$ cat config.mk
export PLATFORM = ihp-sg13g2
export DESIGN_NAME = prt_riscv_cpu_reg_ctl
export DESIGN_NICKNAME = d
export VERILOG_FILES = /design/src/rtl/prt_riscv_cpu_reg_ctl_pkg.sv /design/src/rtl/prt_riscv_cpu_reg_ctl_arb.sv /design/src/rtl/prt_riscv_cpu_reg_ctl.sv
export SDC_FILE = /design/constraint.sdc
export NUM_CORES = 1
export LEC_CHECK = 0
export ABC_CLOCK_PERIOD_IN_PS = 1300
export BUFFER_PORTS_ARGS = -buffer_cell sg13g2_buf_2
export CAP_MARGIN = 10
export CORE_ASPECT_RATIO = 0.7
export CORE_UTILIZATION = 43
export CTS_BUF_LIST = sg13g2_buf_4 sg13g2_buf_8 sg13g2_buf_16
export DETAILED_ROUTE_END_ITERATION = 10
export HOLD_SLACK_MARGIN = 0.08
export PLACE_DENSITY = 0.86
export SKIP_LAST_GASP = 1
export SYNTH_ARGS = -nofsm -noshare
export SYNTH_HDL_FRONTEND = slang
export SYNTH_HIERARCHICAL = 1
export SYNTH_SLANG_ARGS = --single-unit
$ cat constraint.sdc
create_clock -name CLK_IN -period 1.3 [get_ports CLK_IN]
set_clock_uncertainty 0.05 [all_clocks]
set_input_delay 0.195 -clock CLK_IN [delete_from_list [all_inputs] [get_ports CLK_IN]]
set_output_delay 0.195 -clock CLK_IN [all_outputs]
set_load 0.1 [all_outputs]
$ cat src/rtl/prt_riscv_cpu_reg_ctl_pkg.sv
// Shared types for the register-file write-port controller.
// The optional read bypass is controlled by PRT_RISCV_CPU_REG_CTL_BYPASS_EN.
package prt_riscv_cpu_reg_ctl_pkg;

    localparam int DATA_W = 32;

    typedef enum logic {
        INIT = 1'b0,
        RUN  = 1'b1
    } state_e;

    typedef enum logic {
        REQ_EXE = 1'b0,
        REQ_LD  = 1'b1
    } req_e;

endpackage

$ cat src/rtl/prt_riscv_cpu_reg_ctl_arb.sv
// Two-way round-robin arbiter between execute (bit 0) and load (bit 1) writeback.
// The pointer remembers the last winner and moves only when a grant is issued.
module prt_riscv_cpu_reg_ctl_arb
    import prt_riscv_cpu_reg_ctl_pkg::*;
(
    input  logic       CLK_IN,
    input  logic       RST_IN,
    input  logic       EN_IN,
    input  logic [1:0] VLD_IN,
    output logic [1:0] GNT_OUT
);

    req_e last_q;
    req_e last_d;

    // Grant selection and pointer next state; a grant always implies a transfer.
    always_comb begin
        GNT_OUT = 2'b00;
        last_d  = last_q;
        if (EN_IN) begin
            case (VLD_IN)
                2'b01:   GNT_OUT = 2'b01;
                2'b10:   GNT_OUT = 2'b10;
                2'b11:   GNT_OUT = (last_q == REQ_LD) ? 2'b01 : 2'b10;
                default: GNT_OUT = 2'b00;
            endcase
        end else begin
            GNT_OUT = 2'b00;
        end
        if (GNT_OUT[0]) begin
            last_d = REQ_EXE;
        end else if (GNT_OUT[1]) begin
            last_d = REQ_LD;
        end else begin
            last_d = last_q;
        end
    end

    // Pointer register; reset makes execute win the first conflict.
    always_ff @(posedge CLK_IN) begin
        if (RST_IN) begin
            last_q <= REQ_LD;
        end else begin
            last_q <= last_d;
        end
    end

endmodule

$ cat src/rtl/prt_riscv_cpu_reg_ctl.sv
// Register-file write-port controller: zero sweep after reset, round-robin
// writeback arbitration, x0 drop, and read bypass when PRT_RISCV_CPU_REG_CTL_BYPASS_EN is defined.
module prt_riscv_cpu_reg_ctl
    import prt_riscv_cpu_reg_ctl_pkg::*;
#(
    parameter int P_REGS = 16,
    parameter int P_IDX  = 4
) (
    input  logic              CLK_IN,
    input  logic              RST_IN,
    input  logic [P_IDX-1:0]  EXE_IDX_IN,
    input  logic [DATA_W-1:0] EXE_DAT_IN,
    input  logic              EXE_VLD_IN,
    output logic              EXE_RDY_OUT,
    input  logic [P_IDX-1:0]  LD_IDX_IN,
    input  logic [DATA_W-1:0] LD_DAT_IN,
    input  logic              LD_VLD_IN,
    output logic              LD_RDY_OUT,
    output logic [P_IDX-1:0]  REG_IDX_OUT,
    output logic [DATA_W-1:0] REG_DAT_OUT,
    output logic              REG_WR_OUT,
    input  logic [P_IDX-1:0]  RS1_IDX_IN,
    input  logic [DATA_W-1:0] RS1_DAT_IN,
    output logic [DATA_W-1:0] RS1_DAT_OUT,
    input  logic [P_IDX-1:0]  RS2_IDX_IN,
    input  logic [DATA_W-1:0] RS2_DAT_IN,
    output logic [DATA_W-1:0] RS2_DAT_OUT,
    output logic              BUSY_OUT
);

    localparam logic [P_IDX-1:0] LAST_IDX = P_IDX'(P_REGS - 1);
    localparam logic [P_IDX-1:0] IDX_ZERO = {P_IDX{1'b0}};

    state_e            state_q, state_d;
    logic [P_IDX-1:0]  cnt_q, cnt_d;
    logic [P_IDX-1:0]  reg_idx_q, reg_idx_d;
    logic [DATA_W-1:0] reg_dat_q, reg_dat_d;
    logic              reg_wr_q, reg_wr_d;
    logic [1:0]        gnt_s;

    prt_riscv_cpu_reg_ctl_arb u_arb (
        .CLK_IN  (CLK_IN),
        .RST_IN  (RST_IN),
        .EN_IN   (state_q == RUN),
        .VLD_IN  ({LD_VLD_IN, EXE_VLD_IN}),
        .GNT_OUT (gnt_s)
    );

    // Init sweep / write-stage next state; idx and dat hold when nothing transfers.
    always_comb begin
        state_d   = state_q;
        cnt_d     = cnt_q;
        reg_idx_d = reg_idx_q;
        reg_dat_d = reg_dat_q;
        reg_wr_d  = 1'b0;
        case (state_q)
            INIT: begin
                reg_idx_d = cnt_q;
                reg_dat_d = {DATA_W{1'b0}};
                reg_wr_d  = 1'b1;
                if (cnt_q == LAST_IDX) begin
                    state_d = RUN;
                    cnt_d   = IDX_ZERO;
                end else begin
                    state_d = INIT;
                    cnt_d   = cnt_q + P_IDX'(1);
                end
            end
            RUN: begin
                if (gnt_s[0]) begin
                    reg_idx_d = EXE_IDX_IN;
                    reg_dat_d = EXE_DAT_IN;
                    reg_wr_d  = (EXE_IDX_IN != IDX_ZERO);
                end else if (gnt_s[1]) begin
                    reg_idx_d = LD_IDX_IN;
                    reg_dat_d = LD_DAT_IN;
                    reg_wr_d  = (LD_IDX_IN != IDX_ZERO);
                end else begin
                    reg_wr_d = 1'b0;
                end
            end
            default: begin
                state_d = INIT;
                cnt_d   = IDX_ZERO;
            end
        endcase
    end

    // State, sweep counter and write-port registers.
    always_ff @(posedge CLK_IN) begin
        if (RST_IN) begin
            state_q   <= INIT;
            cnt_q     <= IDX_ZERO;
            reg_idx_q <= IDX_ZERO;
            reg_dat_q <= {DATA_W{1'b0}};
            reg_wr_q  <= 1'b0;
        end else begin
            state_q   <= state_d;
            cnt_q     <= cnt_d;
            reg_idx_q <= reg_idx_d;
            reg_dat_q <= reg_dat_d;
            reg_wr_q  <= reg_wr_d;
        end
    end

`ifdef PRT_RISCV_CPU_REG_CTL_BYPASS_EN
    function automatic logic [DATA_W-1:0] rd_sel(input logic [P_IDX-1:0] idx,
                                                 input logic [DATA_W-1:0] raw);
        if (idx == IDX_ZERO) begin
            return {DATA_W{1'b0}};
        end else if (reg_wr_q && (reg_idx_q == idx)) begin
            return reg_dat_q;
        end else begin
            return raw;
        end
    endfunction
`else
    function automatic logic [DATA_W-1:0] rd_sel(input logic [P_IDX-1:0] idx,
                                                 input logic [DATA_W-1:0] raw);
        return (idx == IDX_ZERO) ? {DATA_W{1'b0}} : raw;
    endfunction
`endif

    assign RS1_DAT_OUT = rd_sel(RS1_IDX_IN, RS1_DAT_IN);
    assign RS2_DAT_OUT = rd_sel(RS2_IDX_IN, RS2_DAT_IN);
    assign EXE_RDY_OUT = gnt_s[0];
    assign LD_RDY_OUT  = gnt_s[1];
    assign REG_IDX_OUT = reg_idx_q;
    assign REG_DAT_OUT = reg_dat_q;
    assign REG_WR_OUT  = reg_wr_q;
    assign BUSY_OUT    = (state_q == INIT);

endmodule
$ cat ihp-sg13g2_excerpts/config.mk
# From ihp-sg13g2/config.mk (excerpt)
# A value set with ?= is a default, which the design's own settings replace.
export DONT_USE_CELLS += \
sg13g2_lgcp_1 \
sg13g2_sighold \
sg13g2_slgcp_1 \
sg13g2_dfrbp_2
export MIN_ROUTING_LAYER    ?= Metal2
export MAX_ROUTING_LAYER    ?= Metal5
$ cat ihp-sg13g2_excerpts/tech.lef
# From ihp-sg13g2/lef/sg13g2_tech.lef (excerpt)
LAYER Metal1
  TYPE ROUTING ;
  DIRECTION HORIZONTAL ;
  PITCH 0.42 ;
  WIDTH 0.16 ;
END Metal1
LAYER Metal2
  TYPE ROUTING ;
  DIRECTION VERTICAL ;
  PITCH 0.48 ;
  WIDTH 0.20 ;
END Metal2
LAYER Metal3
  TYPE ROUTING ;
  DIRECTION HORIZONTAL ;
  PITCH 0.42 ;
  WIDTH 0.20 ;
END Metal3
LAYER Metal4
  TYPE ROUTING ;
  DIRECTION VERTICAL ;
  PITCH 0.48 ;
  WIDTH 0.20 ;
END Metal4
LAYER Metal5
  TYPE ROUTING ;
  DIRECTION HORIZONTAL ;
  PITCH 0.42 ;
  WIDTH 0.20 ;
END Metal5
# From ihp-sg13g2/lef/sg13g2_stdcell.lef (excerpt)
SITE CoreSite
  CLASS CORE ;
  SIZE 0.48 BY 3.78 ;
END CoreSite
$ cat ihp-sg13g2_excerpts/setRC.tcl
# From ihp-sg13g2/setRC.tcl (excerpt)
# kohm/um and pF/um, for estimates until the routed wires are extracted.
set_layer_rc -layer Metal2 -resistance 2.53519E-03 -capacitance 1.69121E-04
set_layer_rc -layer Metal3 -resistance 1.54329E-03 -capacitance 1.82832E-04
set_layer_rc -layer Metal4 -resistance 6.31424E-04 -capacitance 1.66454E-04
set_layer_rc -layer Metal5 -resistance 6.84051E-04 -capacitance 8.57431E-05
set_wire_rc -signal -resistance 2.07259E-03 -capacitance 1.73072E-04
set_wire_rc -clock -resistance 2.48603E-03 -capacitance 1.44812E-04
$ cat ihp-sg13g2_excerpts/cells.lib
/* Excerpt of the cell library that the flow read, with its values unchanged. Cells: for some kinds
   of gate, the type with the most instances after synthesis of run 1. It also covers part of the
   worst setup path after layout of run 1. Some of that path's arcs have their delay table, with
   only the index points near the path's slews and loads. Everything else is left out. */
/* ihp-sg13g2/lib/sg13g2_stdcell_typ_1p20V_25C.lib */
library (sg13g2_stdcell_typ_1p20V_25C) {
  delay_model : table_lookup;
  capacitive_load_unit (1,pf);
  leakage_power_unit : "1pW";
  time_unit : "1ns";
  voltage_unit : "1V";
  input_threshold_pct_fall : 50;
  input_threshold_pct_rise : 50;
  nom_temperature : 25;
  nom_voltage : 1.2;
  output_threshold_pct_fall : 50;
  output_threshold_pct_rise : 50;
  slew_lower_threshold_pct_fall : 20;
  slew_lower_threshold_pct_rise : 20;
  slew_upper_threshold_pct_fall : 80;
  slew_upper_threshold_pct_rise : 80;
  operating_conditions (sg13g2_stdcell_typ_1p20V_25C) {
    process : 1;
    temperature : 25;
    voltage : 1.2;
  }
  lu_table_template (TIMING_DELAY_7x7ds1) {
    variable_1 : input_net_transition;
    variable_2 : total_output_net_capacitance;
  }
  cell (sg13g2_a21oi_2) {
    area : 14.5152;
    pin (Y) {
      direction : "output";
      function : "!((A1*A2)+B1)";
      timing () {
        related_pin : "A1";
        timing_sense : negative_unate;
        timing_type : combinational;
        cell_rise (TIMING_DELAY_7x7ds1) {
          index_1 ("0.0186, 0.0966");
          index_2 ("0.001, 0.0468, 0.078");
          values ( \
            "0.0426892, 0.17852, 0.269002", \
            "0.0672979, 0.210893, 0.301835" \
          );
        }
      }
    }
    pin (A1) {
      direction : "input";
      capacitance : 0.00581304;
    }
    pin (A2) {
      direction : "input";
      capacitance : 0.00608028;
    }
    pin (B1) {
      direction : "input";
      capacitance : 0.00564011;
    }
  }
  cell (sg13g2_buf_2) {
    area : 9.072;
    pin (X) {
      direction : "output";
      function : "A";
      timing () {
        related_pin : "A";
        timing_sense : positive_unate;
        timing_type : combinational;
        cell_rise (TIMING_DELAY_7x7ds1) {
          index_1 ("0.0966, 0.174, 0.3294");
          index_2 ("0.001, 0.0468, 0.078");
          values ( \
            "0.0935084, 0.164723, 0.20844", \
            "0.117733, 0.190429, 0.234213", \
            "0.152792, 0.229717, 0.272788" \
          );
        }
      }
    }
    pin (A) {
      direction : "input";
      capacitance : 0.00261926;
    }
  }
  cell (sg13g2_dfrbpq_1) {
    area : 48.9888;
    cell_leakage_power : 510.516;
    pin (Q) {
      direction : "output";
      function : "IQ";
      timing () {
        related_pin : "CLK";
        timing_sense : non_unate;
        timing_type : rising_edge;
        cell_rise (TIMING_DELAY_7x7ds1) {
          index_1 ("0.0186, 0.0966");
          index_2 ("0.001, 0.0234");
          values ( \
            "0.156312, 0.221556", \
            "0.193883, 0.259702" \
          );
        }
      }
    }
    pin (CLK) {
      direction : "input";
      capacitance : 0.00276968;
    }
    pin (D) {
      direction : "input";
      capacitance : 0.00141962;
    }
    pin (RESET_B) {
      direction : "input";
      capacitance : 0.00508666;
    }
    ff (IQ,IQN) {
      clear : "RESET_B'";
      clocked_on : "CLK";
      next_state : "D";
    }
  }
  cell (sg13g2_inv_1) {
    area : 5.4432;
    pin (Y) {
      direction : "output";
      function : "!(A)";
      timing () {
        related_pin : "A";
        timing_sense : negative_unate;
        timing_type : combinational;
        cell_fall (TIMING_DELAY_7x7ds1) {
          index_1 ("0.0186, 0.0966");
          index_2 ("0.001, 0.0234");
          values ( \
            "0.0198838, 0.0721482", \
            "0.0396842, 0.11785" \
          );
        }
      }
    }
    pin (A) {
      direction : "input";
      capacitance : 0.00286745;
    }
  }
  cell (sg13g2_mux2_1) {
    area : 18.144;
    cell_leakage_power : 246.339;
    pin (X) {
      direction : "output";
      function : "(!S*A0)+(S*A1)";
    }
    pin (A0) {
      direction : "input";
      capacitance : 0.00278055;
    }
    pin (A1) {
      direction : "input";
      capacitance : 0.00288461;
    }
    pin (S) {
      direction : "input";
      capacitance : 0.00505031;
    }
  }
  cell (sg13g2_nor2b_2) {
    area : 12.7008;
    cell_leakage_power : 219.031;
    pin (Y) {
      direction : "output";
      function : "!(A+!B_N)";
    }
    pin (A) {
      direction : "input";
      capacitance : 0.00567165;
    }
    pin (B_N) {
      direction : "input";
      capacitance : 0.00268047;
    }
  }
}
-- Cells and area after synthesis of run 1, for the excerpt's cell types
- instances and area (cell ; count ; total area (µm²)):
    nor2b_2 ; 60 ; 762.0
    dfrbpq_1 ; 43 ; 2106.5
    mux2_1 ; 40 ; 725.8
    inv_1 ; 38 ; 206.8
    buf_2 ; 5 ; 45.4
    types not in the excerpt (24) ; 134 ; 1638.4
    all cells ; 320 ; 5484.9

-- Slew, load and delay along the final worst setup path of run 1
With extracted wires. A load is pins plus wire; the timer also models wire resistance, so a delay can differ from the table's value at that load.
- path type: reg2reg
- clock arrival at the launching flip-flop: 0.2333 ns
- arc by arc (cell ; arc ; edges ; input wire delay (ns) ; input transition (ns) ; fanout ; load (pF) ; arc delay (ns)):
    dfrbpq_1 ; CLK to Q ; rise to rise ; 0.0000 ; 0.0490 ; 4 ; 0.0211 ; 0.2294
    inv_1 ; A to Y ; rise to fall ; 0.0000 ; 0.0927 ; 1 ; 0.0082 ; 0.0632
    a21oi_2 ; A1 to Y ; fall to rise ; 0.0001 ; 0.0439 ; 4 ; 0.0198 ; 0.1072
    buf_2 ; A to X ; rise to rise ; 0.0002 ; 0.1054 ; 5 ; 0.0465 ; 0.1667
    buf_2 ; A to X ; rise to rise ; 0.0005 ; 0.1024 ; 8 ; 0.0552 ; 0.1778
    mux2_1 ; S to X ; rise to fall ; 0.0006 ; 0.1192 ; 1 ; 0.0069 ; 0.1956
    a21o_1 ; A2 to X ; fall to fall ; 0.0001 ; 0.0446 ; 1 ; 0.0058 ; 0.1250
- arrival: 1.2999 ns
- required time: 1.3705 ns
- setup slack: 0.0705 ns

==> results of run 1 <==
## cell families after synthesis
group | Yosys count
buf+inv | 66
mux | 40
simple gates | 122
flops | 43
other cells | 2
xor+xnor | 2
compound gates | 45
## cell usage after synthesis
master	n	share of area
nor2b_2	60	0.14
dfrbpq_1	43	0.38
mux2_1	40	0.13
a21o_1	38	0.088
inv_1	38	0.038
nor4_1	38	0.075
buf_8	10	0.043
buf_4	7	0.019
nor2b_1	6	0.0099
a21oi_1	5	0.0083
buf_1	5	0.0066
buf_2	5	0.0083
nor2_1	4	0.0053
nand2_1	2	0.0026
nand2b_1	2	0.0033
nand3_1	2	0.0033
nor4_2	2	0.0079
tiehi	2	0.0026
a221oi_1	1	0.0026
and2_1	1	0.0017
inv_2	1	0.0013
nand3b_1	1	0.0023
nand4_1	1	0.0020
nor3_1	1	0.0017
nor3_2	1	0.0030
o21ai_1	1	0.0017
or3_1	1	0.0023
xnor2_1	1	0.0026
xor2_1	1	0.0026
## flip-flops by register name, summed over array words and instances (netlist names)
register and flops:
u_arb/last_q 1, cnt_q 4, REG_IDX_OUT 4, state_q 1
REG_DAT_OUT 32, REG_WR_OUT 1
## timing repair
item                                    in CTS  in global routing
resized for setup                            0                  4
endpoints found under the setup margin       0                 21
hold buffers                                 0                  0
## per-stage QoR
step / hold slack, ps / total power [mW]
after floorplan: 242 / 2.43
after CTS: 152 / 3.63
final: 164 / 3.62
after global routing: 155 / 3.71
after detailed placement: 279 / 3.04
after global placement: 267 / 3.02
## final timing paths
check / start / to / slack, ps
max: u_arb/last_q / REG_DAT_OUT[23] / 70
min: RST_IN / u_arb/last_q / 160
max reg2reg: u_arb/last_q / REG_DAT_OUT[23] / 70
min reg2reg: cnt_q[3] / cnt_q[3] / 290
## area by class of cell
class | count | area [um2]
sequential | 43 | 2110
multi-input combinational | 209 | 2750
clock inverter | 7 | 38.1
clock buffer | 9 | 131
inverter | 39 | 214
fill | 420 | 2130
timing repair buffer | 297 | 4510
tie | 43 | 312
## power groups by stage
| stage | Sequential [mW] | Combinational (mW) | Clock (mW) |
|---|---|---|---|
| 2_1_floorplan | 1.85 | 0.584 | 0 |
| 3_3_place_gp | 1.83 | 1.19 | 0 |
| 3_5_place_dp | 1.83 | 1.21 | 0 |
| 4_1_cts | 1.80 | 1.21 | 0.615 |
| 5_1_grt | 1.80 | 1.25 | 0.655 |
| 6_report | 1.80 | 1.22 | 0.600 |
## layer usage
layer | global-route usage | up-vias
Metal4 | 0.00259 | 2
Metal5 | 0 | -
Metal2 | 0.334 | 1591
Metal1 | - | 1725
Metal3 | 0.159 | 82
## cells in the final DEF, fill, tap and decap left out, types with 2 or more instances in the layout
cell type  instances
a21o_1            38
a21oi_1            2
a21oi_2            3
buf_1             23
buf_16            50
buf_2            219
buf_4             12
buf_8              2
dfrbpq_1          42
inv_1             45
mux2_1            40
nand2b_1           2
nand3_1            2
nor2_1             4
nor2b_1            6
nor2b_2           60
nor4_1            38
nor4_2             2
tiehi             43
==> run_results.csv, run 1 <==
group,metric,value,unit
run_status,status,"complete, no violations",
final_layout,final_cell_area,10100,um2
sta,setup_viol,0,
worst_setup_path,start_kind,"register",
synth,synth_compound_area_frac,0.101,
die,die_w,170,um
detailed_routing,highest_layer,"Metal5",
worst_setup_path,path_max_fanout,8,
synth,muxShareOfSynthArea,0.132,
worst_setup_path,cp.arrival,1300,ps
global_routing,grt_pass1_vias,3442,
sta,fmax,0.813,GHz
placed_design,dp_slack,24.3,ps
synth,syn_area,5480,um2
synth,synth_comb_area_leader,"simple AND/OR/NAND/NOR gates",
cts,cts_setup_buffers,0,
die,dieArea,22000,um2
cts,cts_max_level,3,
worst_setup_path,max_stage_delay,230,ps
die,rows,24,
worst_setup_path,cp_num_buf_inv,3,
final_layout,final_util,0.826,
placed_design,placed_cells,631,
detailed_routing,drtIter0Drc,172,
synth,syn_area_per_cell,17.1,um2
cts,numClockSinks,43,
synth,synth_cell_types,29,
synth,ys_ff_latch,43,
final_layout,diodes,0,
global_routing,gr-total-overflow,0,
detailed_routing,ant_nets,0,
synth,synthXorXnorAreaFrac,0.00529,
detailed_routing,vias,3400,
cts,cts_tree,"built",
power_and_ir_drop,vdd_drop_max,6.07,mV
placed_design,place_hpwl,17600,um
power_and_ir_drop,p_per_area,360,nW/um2
detailed_routing,drc,0,
cts,clk_root_buffer_cell,"buf_4",
cts,insertion_delay,230,ps
worst_setup_path,path_delay_family,"buffers and inverters",
die,core,12200,um2
cts,cts_max_path_buffers,2,
sta,worst_pin_slew,227,ps
placed_design,placed_area,9880,um2
sta,max_slew_margin,0.909,
detailed_routing,wl_per_cell,30.7,um
power_and_ir_drop,swShare,0.273,
power_and_ir_drop,p_int,2.63,mW
sta,slew_viol_final,0,
worst_setup_path,critPathRequiredTime,1370,ps
sta,rsz0062_at_grt,"true",
power_and_ir_drop,power.share.clock,0.166,
final_layout,layout-drive-gt1-share,0.544,
worst_setup_path,path_cells,"inv_1 > a21oi_2 > buf_2 > buf_2 > mux2_1 > a21o_1",
global_routing,grt_pass1_wl,27700,um
detailed_routing,metal2_length,11800,um
global_routing,grtUsageTotal,0.118,
sta,fin_crit_sh,0.946,
placed_design,io_buffers,251,
detailed_routing,dr_wl_metal4,452,um
power_and_ir_drop,p_leak,265,nW
synth,ys_warn_count,4,
detailed_routing,totalWireLength,19900,um
worst_setup_path,crit_slowest_cell,"dfrbpq_1",
die,ios,252,
worst_setup_path,critPathKind,"reg2reg",
sta,fin_setup_tns,0,ps
synth,netlist_instances,320,
detailed_routing,dr_wl_metal3,7610,um
worst_setup_path,crit_cells,6,
job,drv_cap,0,
worst_setup_path,ff2ff_path_depth,6,
final_layout,synthToLayoutAreaGrowth,83.5,%
min_path,hold_class,"in2reg",
sta,layout_setup_ws,70.5,ps
die,die_y,129,um
sta,drv_fanout,0,
detailed_routing,routed_via_density,5.26,
min_path,min_path_cells,2,
synth,synth-simple-area-share,0.260,
placed_design,place_congestion,0.598,
power_and_ir_drop,seqPwrFrac,0.498,
die,taps,0,
die,initial_core_util,0.450,
synth,ys_seq_area_frac,0.384,
cts,clk_pin_slew,50,ps
worst_setup_path,critical_path.endpoint_type,"register",
final_layout,nets,790,
sta,hold_viol,0,
detailed_routing,dr.pass1.iters,4,
global_routing,grt_max_degree,9,
power_and_ir_drop,p_switching,0.989,mW
sta,final.min_clock_period,1230,ps
worst_setup_path,cpMostUsedCell,"buf_2",
cts,cts_buffers,9,
power_and_ir_drop,combPwrFrac,0.337,
final_layout,finalNonFillerCells,647,
global_routing,antenna_found_initial,0,
No activity file was read; power rests on OpenSTA's default activity.
==> inputs of run 2 (changes only) <==
- ABC_CLOCK_PERIOD_IN_PS: 1300 -> 1100
- CORE_MARGIN: not set -> 20
- CORE_UTILIZATION: 43 -> 39
- PLACE_DENSITY: 0.86 -> 0.82
- clock period: 1.3 -> 1.1 ns (I/O delays scaled with it)
==> run_results.csv, run 2 (synthesis results as in run 1) <==
group,metric,value,unit
detailed_routing,dr.pass1.iters,4,
detailed_routing,dr_wl_metal4,576,um
cts,numClockSinks,43,
cts,clk_pin_slew,30,ps
worst_setup_path,cp_num_buf_inv,4,
final_layout,final_cell_mix,"buf_2 (204), buf_16 (63), nor2b_2 (60), inv_1 (45), tiehi (43)",
detailed_routing,routed_via_density,5.26,
final_layout,diodes,0,
final_layout,layout-drive-gt1-share,0.566,
placed_design,io_buffers,251,
detailed_routing,drtIter0Drc,160,
detailed_routing,totalWireLength,21900,um
cts,insertion_delay,170,ps
detailed_routing,wl_per_cell,33.0,um
worst_setup_path,path_delay_family,"buffers and inverters",
power_and_ir_drop,p_total,4.72,mW
power_and_ir_drop,p_leak,305,nW
worst_setup_path,crit_slowest_cell,"dfrbpq_2",
final_layout,largest_register_ffs,32,
worst_setup_path,cpMostUsedCell,"buf_2",
sta,rsz0062_at_grt,"true",
global_routing,grt_max_degree,9,
cts,cts_tree,"built",
global_routing,grt_pass1_vias,3611,
placed_design,placed_area,10600,um2
cts,clk_root_buffer_cell,"buf_8",
final_layout,synthToLayoutAreaGrowth,101,%
die,die_w,182,um
worst_setup_path,critical_path.endpoint_type,"register",
sta,drv_fanout,0,
sta,hold_slack,238,ps
sta,final.min_clock_period,1140,ps
sta,fmax,0.877,GHz
sta,worst_pin_slew,232,ps
detailed_routing,dr_wl_metal3,8380,um
placed_design,place_hpwl,18800,um
global_routing,grtUsageTotal,0.110,
sta,hold_viol,0,
worst_setup_path,critPathRequiredTime,1100,ps
global_routing,gr-total-overflow,0,
die,core,13300,um2
final_layout,multi_input_area,2800,um2
sta,fin_crit_sh,1.04,
detailed_routing,highest_layer,"Metal5",
final_layout,final_util,0.828,
die,die_y,139,um
sta,layout_setup_ws,-39.8,ps
power_and_ir_drop,p_per_area,427,nW/um2
placed_design,place_congestion,0.591,
worst_setup_path,cp.arrival,1140,ps
final_layout,final_cell_area,11000,um2
final_layout,final_common_cell,"buf_2",
worst_setup_path,max_stage_delay,200,ps
sta,fin_setup_tns,-913,ps
final_layout,fill_cells,424,
cts,cts_buffers,9,
die,rows,25,
power_and_ir_drop,vdd_drop_max,11.0,mV
sta,setup_viol,44,
worst_setup_path,critPathKind,"reg2reg",
sta,slew_viol_final,0,
detailed_routing,metal2_length,13000,um
final_layout,nets,807,
global_routing,antenna_found_initial,0,
min_path,hold_class,"in2reg",
worst_setup_path,path_max_fanout,8,
die,taps,0,
worst_setup_path,path_cells,"nand2_2 > a21oi_2 > buf_2 > nor2_2 > nor3_2 > buf_2 > buf_8 > buf_16 > a21o_1",
run_status,status,"finished, violations left",
die,initial_core_util,0.411,
die,dieArea,25300,um2
final_layout,seqCellArea,2110,um2
run_status,violations,"negative setup slack",
worst_setup_path,start_kind,"register",
cts,cts_max_path_buffers,2,
cts,cts_max_level,3,
global_routing,grt_pass1_wl,30200,um
detailed_routing,vias,3495,
die,ios,252,
detailed_routing,ant_nets,0,
job,drv_cap,0,
detailed_routing,drc,0,
sta,max_slew_margin,0.907,
==> run 2: cell types whose count changed in the layout (fill, tap and decap cells not counted) <==
cell    before  now
nor2_2       0    1
buf_2      219  204
buf_8        2   23
buf_16      50   63
buf_1       23   21
nor4_1      38   34
nor2_1       4    3
nor4_2       2    6
==> run 2: worst min-delay path, delay by kind of cell <==
family,cells,cell delay [ps]
mux,1,90
compound gates,1,90
buf+inv,1,50
==> run 2: final cells by class <==
type                    count  area share
clock buffers               9      0.0192
inverters                  39      0.0194
clock inverters             7     0.00345
repair buffers            314       0.486
flip-flops and latches     43       0.191
multi-input cells         209       0.253
tie cells                  43      0.0282
==> run 2: path summary, 6_finish.rpt <==
| kind | from | endpoint | slack [ps] | cells past startpoint |
|---|---|---|---|---|
| max reg2reg | state_q | REG_DAT_OUT[20] | -40 | 9 |
| min | EXE_DAT_IN[9] | REG_DAT_OUT[9] | 240 | 3 |
| min reg2reg | cnt_q[3] | cnt_q[3] | 290 | 2 |
| max | state_q | REG_DAT_OUT[20] | -40 | 9 |
==> run 2: stage by stage <==
stage                     std cells  worst slack, ps
after detailed placement        641            -50.0
final                           664            -39.8
after global routing            664             -120
after CTS                       657            -13.3
after floorplan                 361             -306
after global placement          641            -9.76
==> run 2: where the power goes <==
group          internal [mW]  total (mW)  switching (mW)
Clock                  0.621        1.03           0.414
Combinational          0.749        1.54           0.796
Sequential              2.13        2.14          0.0110
Total                   3.50        4.72            1.22
==> run 2: routing by layer <==
| layer | global-route usage | vias to the layer above |
|---|---|---|
| Metal3 | 0.157 | 107 |
| Metal1 | - | 1756 |
| Metal4 | 0.000179 | 2 |
| Metal2 | 0.301 | 1630 |
| Metal5 | 0 | - |
==> run 2: timing repair <==
| action | 4_1_cts | 5_1_grt |
|---|---|---|
| hold buffers | 0 | 0 |
| resized for setup | 2 | 21 |
| endpoints found under the setup margin | 15 | 67 |
| gates cloned | 0 | 0 |
| setup buffers | 0 | 7 |
| pin swaps | 0 | 3 |
==> inputs of run 3 (changes only) <==
- GPL_TIMING_DRIVEN: not set -> 0
==> run_results.csv, run 3 (synthesis results as in run 1) <==
group,metric,value,unit
worst_setup_path,start_kind,"register",
die,initial_core_util,0.411,
die,die_y,139,um
worst_setup_path,path_cells,"nand2_2 > a21oi_2 > buf_8 > buf_16 > buf_16 > buf_16 > mux2_1 > a21o_1",
placed_design,dp_slack,-655,ps
global_routing,grtUsageTotal,0.105,
detailed_routing,vias,3554,
cts,cts_max_path_buffers,2,
detailed_routing,wl_per_cell,31.6,um
final_layout,multi_input_area,2930,um2
cts,clk_pin_slew,30,ps
min_path,hold_class,"in2reg",
final_layout,fill_cells,521,
worst_setup_path,cpMostUsedCell,"buf_16",
cts,numClockSinks,43,
detailed_routing,drtIter0Drc,217,
cts,clk_root_buffer_cell,"buf_8",
sta,drv_fanout,0,
worst_setup_path,critical_path.endpoint_type,"register",
global_routing,gr-total-overflow,0,
detailed_routing,totalWireLength,21400,um
global_routing,grt_pass1_wl,29400,um
placed_design,place_hpwl,16500,um
final_layout,nets,820,
final_layout,synthToLayoutAreaGrowth,85.9,%
sta,final.min_clock_period,1210,ps
worst_setup_path,cp.arrival,1210,ps
worst_setup_path,startpoint,"state_q",
power_and_ir_drop,vdd_drop_max,7.25,mV
worst_setup_path,endpoint,"REG_DAT_OUT[11]",
job,drv_cap,0,
sta,worst_pin_slew,239,ps
placed_design,placed_cells,637,
run_status,violations,"negative setup slack",
die,ios,252,
cts,cts_buffers,9,
detailed_routing,ant_nets,0,
detailed_routing,drc,0,
worst_setup_path,r2r_end,"REG_DAT_OUT[11]",
die,dieArea,25300,um2
die,core,13300,um2
worst_setup_path,r2r_start,"state_q",
detailed_routing,dr.pass1.iters,4,
cts,cts_max_level,3,
worst_setup_path,critPathRequiredTime,1100,ps
worst_setup_path,r2r_slack,-110,ps
power_and_ir_drop,p_total,4.38,mW
sta,fin_crit_sh,1.10,
placed_design,io_buffers,251,
final_layout,finalNonFillerCells,677,
worst_setup_path,ff2ff_path_depth,8,
detailed_routing,routed_via_density,5.25,
sta,rsz0062_at_grt,"true",
cts,insertion_delay,170,ps
cts,cts_tree,"built",
sta,slew_viol_final,0,
sta,hold_viol,0,
placed_design,place_congestion,0.597,
power_and_ir_drop,p_leak,322,nW
sta,max_slew_margin,0.905,
worst_setup_path,path_max_fanout,8,
global_routing,grt_max_degree,11,
power_and_ir_drop,p_per_area,430,nW/um2
run_status,status,"finished, violations left",
worst_setup_path,crit_slowest_cell,"dfrbpq_2",
final_layout,largest_register_ffs,32,
sta,fmax,0.827,GHz
global_routing,grt_pass1_vias,3711,
die,taps,0,
worst_setup_path,critPathKind,"reg2reg",
final_layout,final_common_cell,"buf_2",
final_layout,layout-drive-gt1-share,0.603,
sta,layout_setup_ws,-109,ps
final_layout,seqCellArea,2110,um2
global_routing,antenna_found_initial,0,
die,rows,25,
sta,setup_viol,44,
die,die_w,182,um
cts,cts_hold_buf,0,
final_layout,final_cell_mix,"buf_2 (208), nor2b_2 (61), buf_8 (53), inv_1 (44), tiehi (43)",
worst_setup_path,max_stage_delay,210,ps
final_layout,diodes,0,
==> run 3: cell count changes in the layout (fill, tap and decap cells not counted), moves of 4 or more <==
| cell | before | now |
|---|---|---|
| nor4_2 | 6 | 17 |
| buf_2 | 204 | 208 |
| buf_4 | 12 | 42 |
| buf_1 | 21 | 17 |
| nor4_1 | 34 | 23 |
| buf_16 | 63 | 16 |
| buf_8 | 23 | 53 |
==> run 3: layer usage <==
layer   vias up  GRT usage  share of wire  wire length (um)
Metal1     1791          -              -                 -
Metal2     1686      0.279           0.59             12600
Metal3       77      0.156           0.39              8260
Metal4        0    0.00179          0.024               523
Metal5        -          0              0                 0
==> run 3: worst max-delay path, delay by kind of cell (launching register included) <==
family / cells / cell delay (ps)
multiplexers: 1 / 170
buffers and inverters: 4 / 340
AO/OA/AOI/OAI: 2 / 260
flip-flops: 1 / 210
AND/OR/NAND/NOR: 1 / 60
==> run 3: through the flow <==
step,TNS (ps),hold slack [ps],instance area (um2),utilization
global route,-6110,114,10200,0.765
finish,-3420,127,10200,0.765
detailed placement,-35160,291,8380,0.628
global placement,-11160,266,8200,0.615
floorplan,-10550,212,5920,-
CTS,-1800,117,9630,0.722
==> run 3: repair_timing <==
item                       CTS  global route
setup buffers               25             5
setup endpoints to repair  100            91
pin swaps                    8            19
cloned                       0             0
resized for setup          129            55
==> run 3: how the worst min path moves through the flow <==
stage | from | endpoint | cells past startpoint
after global placement | cnt_q[3] | cnt_q[3] | 2
after detailed placement | REG_DAT_OUT[12] | REG_DAT_OUT[12] | 3
final | RST_IN | u_arb/last_q | 2
after floorplan | RST_IN | u_arb/last_q | 1
after global routing | RST_IN | u_arb/last_q | 2
after CTS | RST_IN | u_arb/last_q | 2
==> run 3: power by group <==
group	internal, mW	switching (mW)
logic	0.450	0.733
clock network	0.621	0.440
registers	2.13	0.0103
==> run 3: final cells by class <==
class,count,area share
multi-input cells,209,0.287
flip-flops and latches,43,0.207
plain buffers,25,0.0596
clock inverters,7,0.00374
tie cells,43,0.0306
clock buffers,9,0.0208
repair buffers,302,0.370
inverters,39,0.0212
